--- src/rtl/sample_playback_ctrl.sv ---
// Audio sample ROM sequencer: walks start_addr..end_addr at one sample per
// (rate_div+1) clocks, optionally looping, and holds the sample for the modulator.
module sample_playback_ctrl #(
  parameter int ADDR_W = 8,
  parameter int DATA_W = 8,
  parameter int DIV_W  = 11
) (
  input  logic              clk,
  input  logic              reset,
  input  logic              start,
  input  logic              stop,
  input  logic              loop_en,
  input  logic [ADDR_W-1:0] start_addr,
  input  logic [ADDR_W-1:0] end_addr,
  input  logic [DIV_W-1:0]  rate_div,
  output logic              rom_req,
  output logic [ADDR_W-1:0] rom_addr,
  input  logic              rom_ack,
  input  logic [DATA_W-1:0] rom_data,
  output logic [DATA_W-1:0] sample_out,
  output logic              sample_valid,
  output logic              busy,
  output logic              done,
  output logic              underrun
);

  typedef enum logic [1:0] {IDLE, REQ, HOLD} state_t;

  localparam logic [ADDR_W-1:0] ADDR_ONE = 1;
  localparam logic [DIV_W-1:0]  CNT_ONE  = 1;

  state_t r_state, w_next;

  logic [ADDR_W-1:0] r_addr, r_start_addr, r_end_addr;
  logic [DIV_W-1:0]  r_div, r_cnt;
  logic              r_loop;
  logic [DATA_W-1:0] r_sample;
  logic              r_valid, r_done, r_underrun;

  logic w_tick, w_last;

  // The divider free-runs from the start pulse, so the period never depends on ROM latency.
  assign w_tick = (r_state != IDLE) && (r_cnt == '0);
  assign w_last = (r_addr == r_end_addr);

  always_ff @(posedge clk) begin
    if (reset) r_state <= IDLE;
    else       r_state <= w_next;
  end

  always_comb begin
    w_next = r_state;
    if (stop) begin
      w_next = IDLE;
    end else begin
      case (r_state)
        IDLE:    if (start)   w_next = REQ;
        REQ:     if (rom_ack) w_next = HOLD;
        HOLD:    if (w_tick)  w_next = (w_last && !r_loop) ? IDLE : REQ;
        default: w_next = IDLE;
      endcase
    end
  end

  always_ff @(posedge clk) begin
    if (reset) begin
      r_addr       <= '0;
      r_start_addr <= '0;
      r_end_addr   <= '0;
      r_div        <= '0;
      r_cnt        <= '0;
      r_loop       <= 1'b0;
      r_sample     <= '0;
      r_valid      <= 1'b0;
      r_done       <= 1'b0;
      r_underrun   <= 1'b0;
    end else begin
      r_valid <= 1'b0;
      r_done  <= 1'b0;
      if (stop) begin
        r_sample <= '0;
      end else begin
        if (r_state != IDLE) r_cnt <= w_tick ? r_div : r_cnt - CNT_ONE;
        case (r_state)
          IDLE: begin
            if (start) begin
              r_start_addr <= start_addr;
              r_end_addr   <= end_addr;
              r_loop       <= loop_en;
              r_div        <= rate_div;
              r_addr       <= start_addr;
              r_cnt        <= rate_div;
              r_underrun   <= 1'b0;
            end
          end
          REQ: begin
            if (rom_ack) begin
              r_sample <= rom_data;
              r_valid  <= 1'b1;
            end
            // A tick during a pending fetch is dropped; the address advances on the next one.
            if (w_tick) r_underrun <= 1'b1;
          end
          HOLD: begin
            if (w_tick) begin
              if (!w_last)     r_addr <= r_addr + ADDR_ONE;
              else if (r_loop) r_addr <= r_start_addr;
              else begin
                r_sample <= '0;
                r_done   <= 1'b1;
              end
            end
          end
          default: ;
        endcase
      end
    end
  end

  assign rom_req      = (r_state == REQ);
  assign rom_addr     = r_addr;
  assign sample_out   = r_sample;
  assign sample_valid = r_valid;
  assign busy         = (r_state != IDLE);
  assign done         = r_done;
  assign underrun     = r_underrun;

endmodule
--- config.mk ---
export PLATFORM = asap7
export DESIGN_NAME = sample_playback_ctrl
export DESIGN_NICKNAME = d
export VERILOG_FILES = /design/src/rtl/sample_playback_ctrl.sv
export SDC_FILE = /design/constraint.sdc
export NUM_CORES = 1
export LEC_CHECK = 0
export BUFFER_PORTS_ARGS = -buffer_cell BUFx3_ASAP7_75t_R
export CORE_UTILIZATION = 60
export CORNER = TC
export CTS_BUF_LIST = BUFx4_ASAP7_75t_R
export DETAILED_ROUTE_END_ITERATION = 10
export PLACE_DENSITY_LB_ADDON = 0.3
export SLEW_MARGIN = 40
export SYNTH_ARGS = -nofsm -noshare
export SYNTH_HDL_FRONTEND = slang
export SYNTH_SLANG_ARGS = --single-unit
--- constraint.sdc ---
# times in ps, capacitances in fF
create_clock -name clk -period 560 [get_ports clk]
set_input_delay 112 -clock clk [delete_from_list [all_inputs] [get_ports clk]]
set_output_delay 112 -clock clk [all_outputs]
set_load 10 [all_outputs]
### Word level (Yosys, flattened, before mapping)

Cells that the tools add are included.

| word-level totals | value |
|---|---|
| output and inout port bits | 21 |
| bits in writable memories | 0 |
| logic and storage cells | 69 |
| latch bits | 0 |
| memories | 0 |
| bits of input ports | 41 |
| bits in read-only memories | 0 |
| flip-flop bits (word level) | 60 |

| cells by class | value |
|---|---|
| shift operators | 0 |
| $mul | 0 |
| bitwise gates (word level) | 5 |
| reductions and logical operators | 17 |
| equal/unequal tests | 10 |
| muxes and demuxes | 24 |
| divide/modulo/power cells | 0 |
| $lt $le $gt $ge | 0 |
| add/subtract/negate cells | 2 |

Operator list:

| operator | count |
|---|---|
| $mux 8 | 8 |
| $mux 11 | 4 |
| $pmux 8 s2 | 2 |
| $logic_not 11->1 | 1 |
| $sub 11x1->11 const B | 1 |
| $reduce_and 5->1 | 2 |
| $add 8x1->8 const B | 1 |
| $eq 8x8->1 | 1 |
| $ne 2x2->1 const B | 4 |
| $reduce_bool 2->1 | 4 |
| $mux 2 | 3 |
| $pmux 2 s3 | 1 |
| $reduce_and 3->1 | 2 |
| $mux 1 | 5 |
| $not 1->1 | 5 |
| $reduce_or 5->1 | 1 |
| $ne 2x1->1 const B | 2 |
| $reduce_and 4->1 | 1 |
| $ne 3x3->1 const B | 1 |
| $reduce_or 3->1 | 1 |
| $eq 2x1->1 const B | 1 |
| $eq 2x2->1 const B | 1 |
| $logic_and 1x1->1 | 2 |
| $logic_not 2->1 | 1 |
| other kinds (3) | 3 |

### Logic depth before layout (Yosys ltp)

Gate-level depths: netlist (run 1).

| logic depth | value |
|---|---|
| depth in word-level cells | 6 |
| mapped depth | 8 |
| depth with buffers taken out | 6 |

### Least setup slack after synthesis (run 1)

No wires, ideal clock.

| timing path | value |
|---|---|
| path kind | input -> register |
| start point | in start |
| end point | reg r_div[6] |
| setup slack | 251.7 ps |
| required time | 539.9 ps |
| arrival | 288.2 ps |
| cell stages on the path | 6 |
| library setup time | 20.1 ps |
| path buffers | 3 |
| path through | BUFx2 > NAND2x1 > OR2x2 > BUFx2 > BUFx2 > OA211x2 |

| between the ends | value |
|---|---|
| cells in the longest elaborated chain, start to end | 1 |

Ends and longest elaborated chain:

| what | RTL line | RTL |
|---|---|---|
| start, declared | 10 | `input logic start,` |
| $reduce_and 3->1 (no source line) | -- |  |
| end signal, assigned | 90 | `r_div <= rate_div;` |
| end, declared | 35 | `logic [DIV_W-1:0] r_div, r_cnt;` |

Every way passes these cells.
A chain may end at the register's enable or synchronous reset.

### Worst setup path in the final report (run 1)

| timing path | value |
|---|---|
| start point | reg r_state[1] |
| end point | out busy |

| between the ends | value |
|---|---|
| cells in the longest elaborated chain, start to end | 1 |

Ends and longest elaborated chain:

| what | RTL line | RTL |
|---|---|---|
| start, declared | 32 | `state_t r_state, w_next;` |
| start signal, assigned | 48 | `else r_state <= w_next;` |
| $reduce_bool 2->1 | 124 | `assign busy = (r_state != IDLE);` |
| end, declared | 22 | `output logic busy,` |

Every way passes these cells.

==> key figures, run 1 <==
Clocking
  – Number of CTS-inserted buffers: 9
  – Maximum level of the CTS H-tree: 3
  – Clk pin slew, worst setup/hold paths: 21 ps
  – Deepest clock path buffer count: 2
  – Clk Latency, worst-skew pair: 63 ps
  – Hold-fix buffers, CTS: 0
  – Post_cts resized: 0
  – TritonCTS Sinks: 60
  – Clock tree from TritonCTS: done
  – CTS Root Buffer Type: BUFx4_ASAP7_75t_R
  – Post-CTS repair timing setup buffer count: 0

Routing
  – Number of DRC markers after the initial detailed-route iteration: 146
  – TritonRoute pass-1 iters: 4
  – Via count of the routed design: 3734
  – DRC violation count after routing: 0
  – Final wirelength: 947 microns
  – Final antenna-violating net count: 0
  – Routed WL per cell: 1.875 microns
  – Routed via count divided by cell count: 7.394

Critical path
  – WP data required: 448 ps
  – Slowest-stage cell, CP: DFFHQNx1_ASAP7_75t_R
  – Worst path arrival time: 302 ps
  – Critical Path Fanout Max: 13
  – Kind of launch point of the worst setup path: flop
  – Reg2reg setup slack: 161 ps
  – Crit path largest cell delay: 82 ps
  – CP cell instances: AND2x2 > INVx1 > BUFx3
  – Type of element capturing the critical path: output pin
  – Crit Path Category: flop to output pin

Placed design
  – HPWL reported at the end of detailed placement: 674.1 microns
  – Number of port buffers: 61
  – Final weighted congestion in routability-driven placement: 0.6106
  – Placement-stage cell area: 55.40 sq um

Yosys
  – Post-Syn Nets: 431
  – Post-synthesis average cell area: 0.1287 sq um
  – Warning count from the yosys run: 1
  – Number of distinct library cells after synthesis: 33
  – Number of synthesized register bits: 60
  – Netlist area before placement: 50.20 sq um
  – Sequential area share after synthesis: 34.85%
  – Number of instances in the synthesized netlist: 390

Pwr
  – Leakage power: 49.67 nW
  – Sequential share of power: 47.5%
  – Power Density: 5436 mW/mm^2
  – Highest ir drop seen on vdd: 1.590 mV
  – Switching part of the total power: 31.05%
  – Part of the power in the clock network: 26.8%
  – Combinational share of power: 25.7%
  – Net Switching: 0.00009590 W
  – Internal Pwr Total: 0.0002129 W

Cells and area
  – Number of antenna repair diodes: 0
  – Final cell area excluding filler cells: 56.82 sq um
  – Final core utilization: 70.29%
  – Synth-to-Final Area Change: 13.19%
  – Fraction of final layout cells with drive strength greater than 1: 41.46%
  – Count of nets after finishing: 475

Floorplan
  – Core Area: 80.83 sq um
  – Height of the chip: 11.15 microns
  – Die outline area: 124.2 sq um
  – Number of core rows: 33
  – Starting utilization of the core area: 62.10%
  – Top-level port count: 62
  – Horizontal die dimension: 11.15 microns

STA
  – Number of setup violations in the final report: 0
  – Rel. slew slack: 55.67%
  – Time the worst path needs with I/O delays and setup: 414.3 ps
  – Setup clock skew after layout: 5.265 ps
  – Max Freq: 2414 MHz
  – Number of max-slew violations in the final report: 0
  – RSZ-0062 raised after global routing: false
  – Final hold violations: 0
  – Transition time at the pin with the least slew margin: 141.9 ps
  – Fin crit share: 73.99%
  – Post-route setup TNS: 0 ps

Status
  – Outcome: finished clean

Global routing
  – GR Util M4: 2.809%
  – Overall Global Routing Usage: 9.647%
  – Via count of the first global-routing pass: 3505
  – Grt peak-use layer: M2
  – Pin count of the biggest net entering global routing: 26
  – First-pass GRT wire length: 1557 microns
  – Overflow after GRT: 0
  – Global routing usage on M2: 22.64%
  – M3 Use GR: 17.66%

Min path
  – HP Class: flop to flop

Flow run
  – Number of max-cap violations: 0
registers in the layout, summed over array words and instances, names as in the netlist:
register and flops:
rom_addr 8, sample_out 8, sample_valid 1, r_state 2, r_start_addr 8, r_div 11, r_loop 1, underrun 1
done 1, r_cnt 11, r_end_addr 8
cell usage in the layout (no fill, tap or decap), types with 3 or more instances in the layout:
master and n:
BUFx3_ASAP7_75t_R 62, DFFHQNx1_ASAP7_75t_R 60, INVx1_ASAP7_75t_R 46, NAND2x1_ASAP7_75t_R 43
OA211x2_ASAP7_75t_R 40, OA21x2_ASAP7_75t_R 21, AO32x1_ASAP7_75t_R 17, AO21x1_ASAP7_75t_R 16
AND3x1_ASAP7_75t_R 13, NOR2x1_ASAP7_75t_R 13, XNOR2x2_ASAP7_75t_R 12, AO221x1_ASAP7_75t_R 12
OR3x1_ASAP7_75t_R 10, XOR2x2_ASAP7_75t_R 10, BUFx4_ASAP7_75t_R 10, AND2x2_ASAP7_75t_R 7
AND4x1_ASAP7_75t_R 6, OR4x1_ASAP7_75t_R 6, OR2x2_ASAP7_75t_R 5, AOI21x1_ASAP7_75t_R 4
INVx2_ASAP7_75t_R 4, NAND3x1_ASAP7_75t_R 3
power groups by stage:
stage                     sequential [W]  combinational (W)  clock [W]
after global placement          0.000152          0.0000772          0
after detailed placement        0.000152          0.0000787          0
after floorplan                 0.000149          0.0000698          0
after CTS                       0.000147          0.0000790  0.0000830
final                           0.000147          0.0000793  0.0000828
after global routing            0.000147          0.0000824  0.0000875
logic make-up (layout without fill, tap and decap cells):
kind of cell	count (synthesis)	count (layout)	share of synthesized area [%]
and+or+nand+nor	111	111	21.17
AOI/OAI and AO/OA	117	117	26.81
xor gates and xnor gates	24	24	7.726
buffers and inverters	78	127	9.439
DFF	60	60	34.85
stage by stage:
step / std cells / total power [W] / worst slack [ps] / hold WS, ps
3_3_place_gp: 486 / 0.0002287 / 174.4 / 64.48
6_report: 505 / 0.0003088 / 145.7 / 64.85
2_1_floorplan: 390 / 0.0002185 / 251.7 / 62.83
3_5_place_dp: 489 / 0.0002303 / 167.1 / 65.07
4_1_cts: 505 / 0.0003088 / 149.2 / 65.23
5_1_grt: 505 / 0.0003174 / 135.4 / 63.89
final timing paths:
path / from / end / depth (start not counted)
hold reg to reg: r_cnt[10] / r_cnt[10] / 2
setup / recovery: r_state[1] / busy / 3
hold / removal: r_cnt[10] / r_cnt[10] / 2
setup reg to reg: r_state[1] / rom_addr[0] / 6
layer usage:
metal / part of all wire, % / vias up / routed length [microns]
M7: 0 / - / 0
M6: 0 / 0 / 0
M5: 5.0 / 0 / 47
M4: 11 / 48 / 106
M3: 45 / 258 / 426
M2: 39 / 1962 / 367
M1: - / 1466 / -
critical path, delay by kind of cell (launching register included):
| family | cells | cell delay, ps |
|---|---|---|
| buffers and inverters | 2 | 102 |
| DFF | 1 | 82 |
| and+or+nand+nor | 1 | 51 |
layout make-up:
cell class | instances | area (sq um)
inverter | 46 | 2.012
sequential | 60 | 17.50
timing repair buffer | 65 | 6.007
clock inverter | 6 | 0.3937
clock buffer | 10 | 1.021
multi-input combinational | 252 | 27.96
fill | 434 | 24.01
tap | 66 | 1.925
Yosys cell counts:
library cell | count | area share [%]
AND2x2_ASAP7_75t_R | 7 | 1.2
AND3x1_ASAP7_75t_R | 13 | 2.3
AND4x1_ASAP7_75t_R | 6 | 1.2
AND5x1_ASAP7_75t_R | 1 | 0.23
AND5x2_ASAP7_75t_R | 2 | 1.2
AO21x1_ASAP7_75t_R | 16 | 2.8
AO221x1_ASAP7_75t_R | 12 | 3.5
AO22x1_ASAP7_75t_R | 1 | 0.26
AO32x1_ASAP7_75t_R | 17 | 4.0
AOI21x1_ASAP7_75t_R | 4 | 0.93
AOI22x1_ASAP7_75t_R | 1 | 0.29
BUFx2_ASAP7_75t_R | 25 | 3.6
BUFx3_ASAP7_75t_R | 2 | 0.35
BUFx6f_ASAP7_75t_R | 5 | 1.5
DFFHQNx1_ASAP7_75t_R | 60 | 35
INVx1_ASAP7_75t_R | 46 | 4.0
NAND2x1_ASAP7_75t_R | 43 | 7.5
NAND2x2_ASAP7_75t_R | 1 | 0.29
NAND3x1_ASAP7_75t_R | 3 | 0.96
NOR2x1_ASAP7_75t_R | 13 | 2.3
OA211x2_ASAP7_75t_R | 40 | 9.3
OA21x2_ASAP7_75t_R | 21 | 4.3
OA222x2_ASAP7_75t_R | 1 | 0.35
OA22x2_ASAP7_75t_R | 1 | 0.29
OA31x2_ASAP7_75t_R | 1 | 0.44
OAI21x1_ASAP7_75t_R | 2 | 0.46
OR2x2_ASAP7_75t_R | 5 | 0.87
OR3x1_ASAP7_75t_R | 10 | 1.7
OR4x1_ASAP7_75t_R | 6 | 1.2
OR5x1_ASAP7_75t_R | 1 | 0.23
XNOR2x2_ASAP7_75t_R | 12 | 3.8
XOR2x1_ASAP7_75t_R | 2 | 0.70
XOR2x2_ASAP7_75t_R | 10 | 3.2
(Power assumes the default switching activity.)
==> run 2, diff against run 1 <==
CORE_UTILIZATION = 59   (was 60)
clock period = 410 ps   (was 560 ps; I/O delays follow)
==> run 2 against run 1 <==
Combinational power grew 37%. Worst setup slack worse by 84 ps. Non-clock buffer count up 1. Clock skew decreased by 1.6 ps. Clock-buffer cell count unchanged. Final area decreased by 0.23%. First-iteration DRC count up 10%. Highest routed layer unchanged. Largest power group unchanged. Sequential share of layout area up 0.071 points. Critical path type is now flop to flop. Total power is 36% higher. Global-route usage rose by 0.28 points. Via count is 1.2% higher. Register-to-register slack worse by 99 ps.
==> key figures, run 2 (synthesized netlist as in run 1, its figures left out) <==
Status
  – Outcome: finished clean

Critical path
  – WP data required: 460 ps (+12 ps)
  – CP cell instances: XOR2x1 > OR4x1 > OR4x1 > NAND2x2 > OA211x2
  – Crit Path Category: flop to flop
  – Most frequent cell on the critical path: OR4x1_ASAP7_75t_R
  – Critical Path Fanout Max: 10 (-3)
  – Slowest-stage cell, CP: DFFHQNx1_ASAP7_75t_R
  – Kind of launch point of the worst setup path: flop
  – Type of element capturing the critical path: flop
  – Worst path arrival time: 397 ps (+95 ps)
  – CP bufs+invs: 0 (-2)
  – Crit path largest cell delay: 81 ps (about the same)
  – Cell family with the largest share of critical-path delay: simple AND/OR/NAND/NOR gates

Global routing
  – Via count of the first global-routing pass: 3471 (-0.97%)
  – First-pass GRT wire length: 1610 microns (+3.4%)
  – Overflow after GRT: 0 (unchanged)
  – Overall Global Routing Usage: 9.924% (+0.28 points)
  – Pin count of the biggest net entering global routing: 42 (+62%)

Routing
  – Routed length on M4: 120 microns (+13%)
  – M3 Routed Length: 467 microns (+9.6%)
  – Post-route M2 wirelength: 375 microns (+2.2%)
  – Final antenna-violating net count: 0 (unchanged)
  – DRC violation count after routing: 0 (unchanged)
  – Via count of the routed design: 3779 (+1.2%)
  – Routed via count divided by cell count: 7.468 (+1.0%)
  – Final wirelength: 1001 microns (+5.7%)
  – Number of DRC markers after the initial detailed-route iteration: 161 (+10%)
  – Routed WL per cell: 1.978 microns (+5.5%)
  – TritonRoute pass-1 iters: 4 (unchanged)

Placed design
  – HPWL reported at the end of detailed placement: 723.1 microns (+7.3%)
  – Number of port buffers: 61 (unchanged)
  – Final weighted congestion in routability-driven placement: 0.6197 (+1.5%)

Clocking
  – Deepest clock path buffer count: 2 (unchanged)
  – CTS Root Buffer Type: BUFx4_ASAP7_75t_R
  – Hold-fix buffers, CTS: 0 (unchanged)
  – Post-CTS repair timing setup buffer count: 0 (unchanged)
  – Clk Latency, worst-skew pair: 61 ps (about the same)
  – Clock tree from TritonCTS: done
  – Clk pin slew, worst setup/hold paths: 20 ps (about the same)
  – Maximum level of the CTS H-tree: 3 (unchanged)
  – TritonCTS Sinks: 60 (unchanged)
  – Number of CTS-inserted buffers: 9 (unchanged)
  – Post_cts resized: 0 (unchanged)

Pwr
  – Power Density: 7421 mW/mm^2 (+37%)
  – Total power of the final layout: 0.0004207 W (+36%)
  – Highest ir drop seen on vdd: 2.061 mV (+30%)
  – Leakage power: 49.35 nW (-0.64%)

Floorplan
  – Core Area: 81.79 sq um (+1.2%)
  – Die outline area: 126.0 sq um (+1.4%)
  – Top-level port count: 62 (unchanged)
  – Horizontal die dimension: 11.22 microns (+0.70%)
  – Height of the chip: 11.22 microns (+0.70%)
  – Number of core rows: 33 (unchanged)
  – Starting utilization of the core area: 61.37% (-0.73 points)

Cells and area
  – Leading cell type in the layout, fill and taps excluded: BUFx3_ASAP7_75t_R
  – Fraction of final layout cells with drive strength greater than 1: 41.59% (+0.13 points)
  – Synth-to-Final Area Change: 12.92%
  – Regs by FF count: r_cnt x11, r_div x11
  – Fill cell instance count of the final layout: 445 (+2.5%)
  – Count of nets after finishing: 476 (+0.21%)
  – Final core utilization: 69.30% (-0.99 points)
  – Top library cells by usage in the layout, fill and taps aside: BUFx3_ASAP7_75t_R (64), DFFHQNx1_ASAP7_75t_R (60), INVx1_ASAP7_75t_R (46)
  – Number of antenna repair diodes: 0 (unchanged)

STA
  – Post-route setup TNS: 0 ps (unchanged)
  – Setup clock skew after layout: 3.698 ps (-1.567 ps)
  – Transition time at the pin with the least slew margin: 91.95 ps (-49.91 ps)
  – Rel. slew slack: 71.27% (+16 points)
  – Fin crit share: 84.86%
  – Final hold violations: 0 (unchanged)
  – Hold Slack: 37.62 ps (-27.23 ps)
  – Number of max-slew violations in the final report: 0 (unchanged)
  – Max Freq: 2874 MHz
  – Time the worst path needs with I/O delays and setup: 347.9 ps
  – Number of setup violations in the final report: 0 (unchanged)
  – RSZ-0062 raised after global routing: false

Flow run
  – Number of max-cap violations: 0 (unchanged)

Min path
  – HP Class: input port to flop
[run 2: cell count changes in the layout (fill, tap and decap cells not counted), sizes merged]
cell	previous run	this run
BUF	75	76
[run 2: power by group]
group	total, W	switching [W]	internal (W)	leakage [nW]
clock	0.000112	0.0000640	0.0000479	1.55
combinational	0.000109	0.0000533	0.0000554	34.4
sequential	0.000200	0.0000133	0.000187	13.4
total	0.000421	0.000131	0.000290	49.3
[run 2: worst paths after layout]
kind	startpoint	to	slack [ps]	cells after the start
worst min-delay path	rom_data[4]	sample_out[4]	38	2
worst max-delay path	rom_addr[0]	rom_addr[1]	62	5
worst min register to register	r_cnt[10]	r_cnt[10]	69	2
worst max register to register	rom_addr[0]	rom_addr[1]	62	5
[run 2: worst reg2reg max path, stage delays in order, from the launching register on]
cell and delay (ps):
DFFHQNx1_ASAP7_75t_R 81, XOR2x1_ASAP7_75t_R 38, OR4x1_ASAP7_75t_R 65, OR4x1_ASAP7_75t_R 80, NAND2x2_ASAP7_75t_R 38, OA211x2_ASAP7_75t_R 35
[run 2: metal layers]
layer / vias up / part of all wire (%) / global-route usage [%]
M7: - / 0 / 0
M6: 0 / 0 / 0
M5: 0 / 3.7 / 3.184
M4: 44 / 12 / 3.454
M3: 285 / 47 / 18.84
M2: 1983 / 37 / 23.06
M1: 1467 / - / -
[run 2: layout make-up]
class                   instances  area (sq um)  share of cell area, %
clock buffers                  10         1.021                  1.800
clock inverters                 6        0.3791                 0.6687
inverters                      46         2.012                  3.549
multi-input cells             252         27.96                  49.33
flip-flops and latches         60         17.50                  30.86
well taps                      66         1.925                  3.395
repair buffers                 66         5.890                  10.39
[run 2: metrics by stage]
stage          worst slack, ps  std cells  cell area, sq um
2_1_floorplan            118.6        390             50.20
3_3_place_gp             74.33        490             55.29
3_5_place_dp             66.88        490             55.29
4_1_cts                  66.65        506             56.69
5_1_grt                  55.83        506             56.69
6_report                 62.08        506             56.69
==> run 3, diff against run 2 <==
CORE_UTILIZATION = 53   (was 59)
clock period = 320 ps   (was 410 ps; I/O delays follow)
==> run 3 against run 2 <==
Global-route usage down 0.51 points. Final area up 4.5%. Clock power up 41%. Clock skew up 0.25 ps. Hold slack worse by 21 ps. Final cell count up 6.1%. Worst setup slack worse by 46 ps. Largest cell class unchanged.
==> key figures, run 3 (synthesized netlist as in run 1, its figures left out) <==
Flow run
  – Number of max-cap violations: 0 (unchanged)

Routing
  – Routed via count divided by cell count: 7.367 (-1.4%)
  – DRC violation count after routing: 0 (unchanged)
  – Via count of the routed design: 3956 (+4.7%)
  – Number of DRC markers after the initial detailed-route iteration: 147 (-8.7%)
  – Final wirelength: 1053 microns (+5.2%)
  – Routed length on M4: 130 microns (+8.3%)
  – M3 Routed Length: 483 microns (+3.4%)
  – Routed WL per cell: 1.961 microns (-0.88%)
  – Final antenna-violating net count: 0 (unchanged)
  – TritonRoute pass-1 iters: 4 (unchanged)
  – Post-route M2 wirelength: 396 microns (+5.6%)

Cells and area
  – Count of nets after finishing: 503 (+5.7%)
  – Filler-free cell count of the finished design: 537 (+6.1%)
  – Regs by FF count: r_cnt x11, r_div x11
  – Fill cell instance count of the final layout: 491 (+10%)
  – Final cell area excluding filler cells: 59.25 sq um (+4.5%)
  – Leading cell type in the layout, fill and taps excluded: BUFx3_ASAP7_75t_R
  – Top library cells by usage in the layout, fill and taps aside: BUFx3_ASAP7_75t_R (92), DFFHQNx1_ASAP7_75t_R (60), INVx1_ASAP7_75t_R (46)
  – Fraction of final layout cells with drive strength greater than 1: 44.97% (+3.4 points)
  – Final core utilization: 64.87% (-4.4 points)
  – Synth-to-Final Area Change: 18.04%
  – Number of antenna repair diodes: 0 (unchanged)

Critical path
  – Critical Path Fanout Max: 9 (-1)
  – Kind of launch point of the worst setup path: flop
  – WP data required: 379 ps (-81 ps)
  – Worst flop-to-flop path startpoint: rom_addr[0]
  – Reg2reg setup slack: 16 ps (-46 ps)
  – CP cell instances: BUFx3 > XNOR2x2 > AND4x1 > NAND2x1 > OR4x1 > AO32x1
  – Crit Path Category: flop to flop
  – Type of element capturing the critical path: flop
  – Worst setup path startpoint: rom_addr[0]
  – FF-to-FF path depth: 6 (+1)
  – R2R Path End: sample_out[5]
  – Slowest-stage cell, CP: DFFHQNx1_ASAP7_75t_R
  – CP Capture Point: sample_out[5]
  – Worst path arrival time: 363 ps (-34 ps)
  – Crit path largest cell delay: 64 ps (-17 ps)

Floorplan
  – Number of core rows: 35 (+6.1%)
  – Height of the chip: 11.73 microns (+4.5%)
  – Core Area: 91.34 sq um (+12%)
  – Top-level port count: 62 (unchanged)
  – Starting utilization of the core area: 54.96% (-6.4 points)
  – Horizontal die dimension: 11.73 microns (+4.5%)
  – Die outline area: 137.6 sq um (+9.3%)

Global routing
  – Pin count of the biggest net entering global routing: 33 (-21%)
  – Via count of the first global-routing pass: 3558 (+2.5%)
  – Overall Global Routing Usage: 9.416% (-0.51 points)
  – Overflow after GRT: 0 (unchanged)
  – First-pass GRT wire length: 1676 microns (+4.1%)

Placed design
  – Inst Count DP: 521 (+6.3%)
  – HPWL reported at the end of detailed placement: 769 microns (+6.3%)
  – Number of port buffers: 61 (unchanged)
  – Placement-stage cell area: 57.71 sq um (+4.4%)
  – Final weighted congestion in routability-driven placement: 0.5985 (-3.4%)

STA
  – Transition time at the pin with the least slew margin: 128.3 ps (+36.30 ps)
  – Rel. slew slack: 59.92% (-11 points)
  – Number of max-slew violations in the final report: 0 (unchanged)
  – Hold Slack: 17.10 ps (-20.52 ps)
  – Number of setup violations in the final report: 0 (unchanged)
  – Final hold violations: 0 (unchanged)
  – Max Freq: 3287 MHz (+14%)
  – Post-route setup TNS: 0 ps (unchanged)
  – RSZ-0062 raised after global routing: false
  – Time the worst path needs with I/O delays and setup: 304.2 ps (-43.68 ps)
  – Fin crit share: 95.07% (+10 points)
  – Setup clock skew after layout: 3.949 ps (+0.2513 ps)

Clocking
  – Post-CTS repair timing setup buffer count: 0 (unchanged)
  – Hold-fix buffers, CTS: 0 (unchanged)
  – CTS Root Buffer Type: BUFx4_ASAP7_75t_R
  – Post_cts resized: 0 (unchanged)
  – Maximum level of the CTS H-tree: 3 (unchanged)
  – Clk Latency, worst-skew pair: 62 ps (about the same)
  – Clock tree from TritonCTS: done
  – Clk pin slew, worst setup/hold paths: 24 ps (+4 ps)
  – Number of CTS-inserted buffers: 9 (unchanged)
  – Deepest clock path buffer count: 2 (unchanged)
  – TritonCTS Sinks: 60 (unchanged)

Pwr
  – Leakage power: 53.56 nW (+8.5%)
  – Highest ir drop seen on vdd: 3.219 mV (+56%)
  – Power Density: 9548 mW/mm^2 (+29%)

Min path
  – HP Class: input port to flop

Status
  – Outcome: finished clean
## run 3: cell types whose count changed in the layout (fill, tap and decap cells not counted), sizes merged
cell	before	now
BUF	76	102
INV	52	53
## run 3: layer usage
metal / GRT usage, % / share of wire [%]
M7: 0 / 0
M6: 0 / 0
M5: 3.287 / 4.0
M4: 3.204 / 12
M3: 17.44 / 46
M2: 22.27 / 38
## run 3: worst min-delay path by stage
stage                     start             to  slack [ps]  depth (start not counted)
global placement      r_cnt[10]      r_cnt[10]          66                          2
CTS                 rom_data[3]  sample_out[3]          17                          2
floorplan             r_cnt[10]      r_cnt[10]          63                          2
global route        rom_data[3]  sample_out[3]          13                          2
finish              rom_data[3]  sample_out[3]          17                          2
detailed placement    r_cnt[10]      r_cnt[10]          66                          2
## run 3: through the flow
stage | total power, W | setup slack, ps
3_5_place_dp | 0.0004149 | 22.59
4_1_cts | 0.0005656 | 18.40
2_1_floorplan | 0.0003824 | 28.64
5_1_grt | 0.0005807 | 8.608
6_report | 0.0005657 | 15.76
3_3_place_gp | 0.0004142 | 24.78
## run 3: final cells by class
type                       count  area, sq um  area share, %
clock buffer                   9       0.9185          1.550
inverter                      46        2.012          3.396
tap                           70        2.041          3.445
clock inverter                 7       0.6269          1.058
multi-input combinational    252        27.96          47.19
sequential                    60        17.50          29.53
timing repair buffer          93        8.194          13.83
## run 3: power by group
| part | leakage [nW] | switching [W] | total, W | internal, W |
|---|---|---|---|---|
| clock network | 1.82 | 0.0000971 | 0.000158 | 0.0000614 |
| logic | 38.3 | 0.0000763 | 0.000157 | 0.0000805 |
| registers | 13.4 | 0.0000117 | 0.000250 | 0.000239 |
| total | 53.6 | 0.000185 | 0.000566 | 0.000381 |
## run 3: worst max-delay path: cells and delay by family, from the launching register on
| kind | cells | cell delay [ps] |
|---|---|---|
| xor+xnor | 1 | 31 |
| buf+inv | 1 | 32 |
| compound gates | 1 | 40 |
| flops | 1 | 64 |
| simple gates | 3 | 131 |
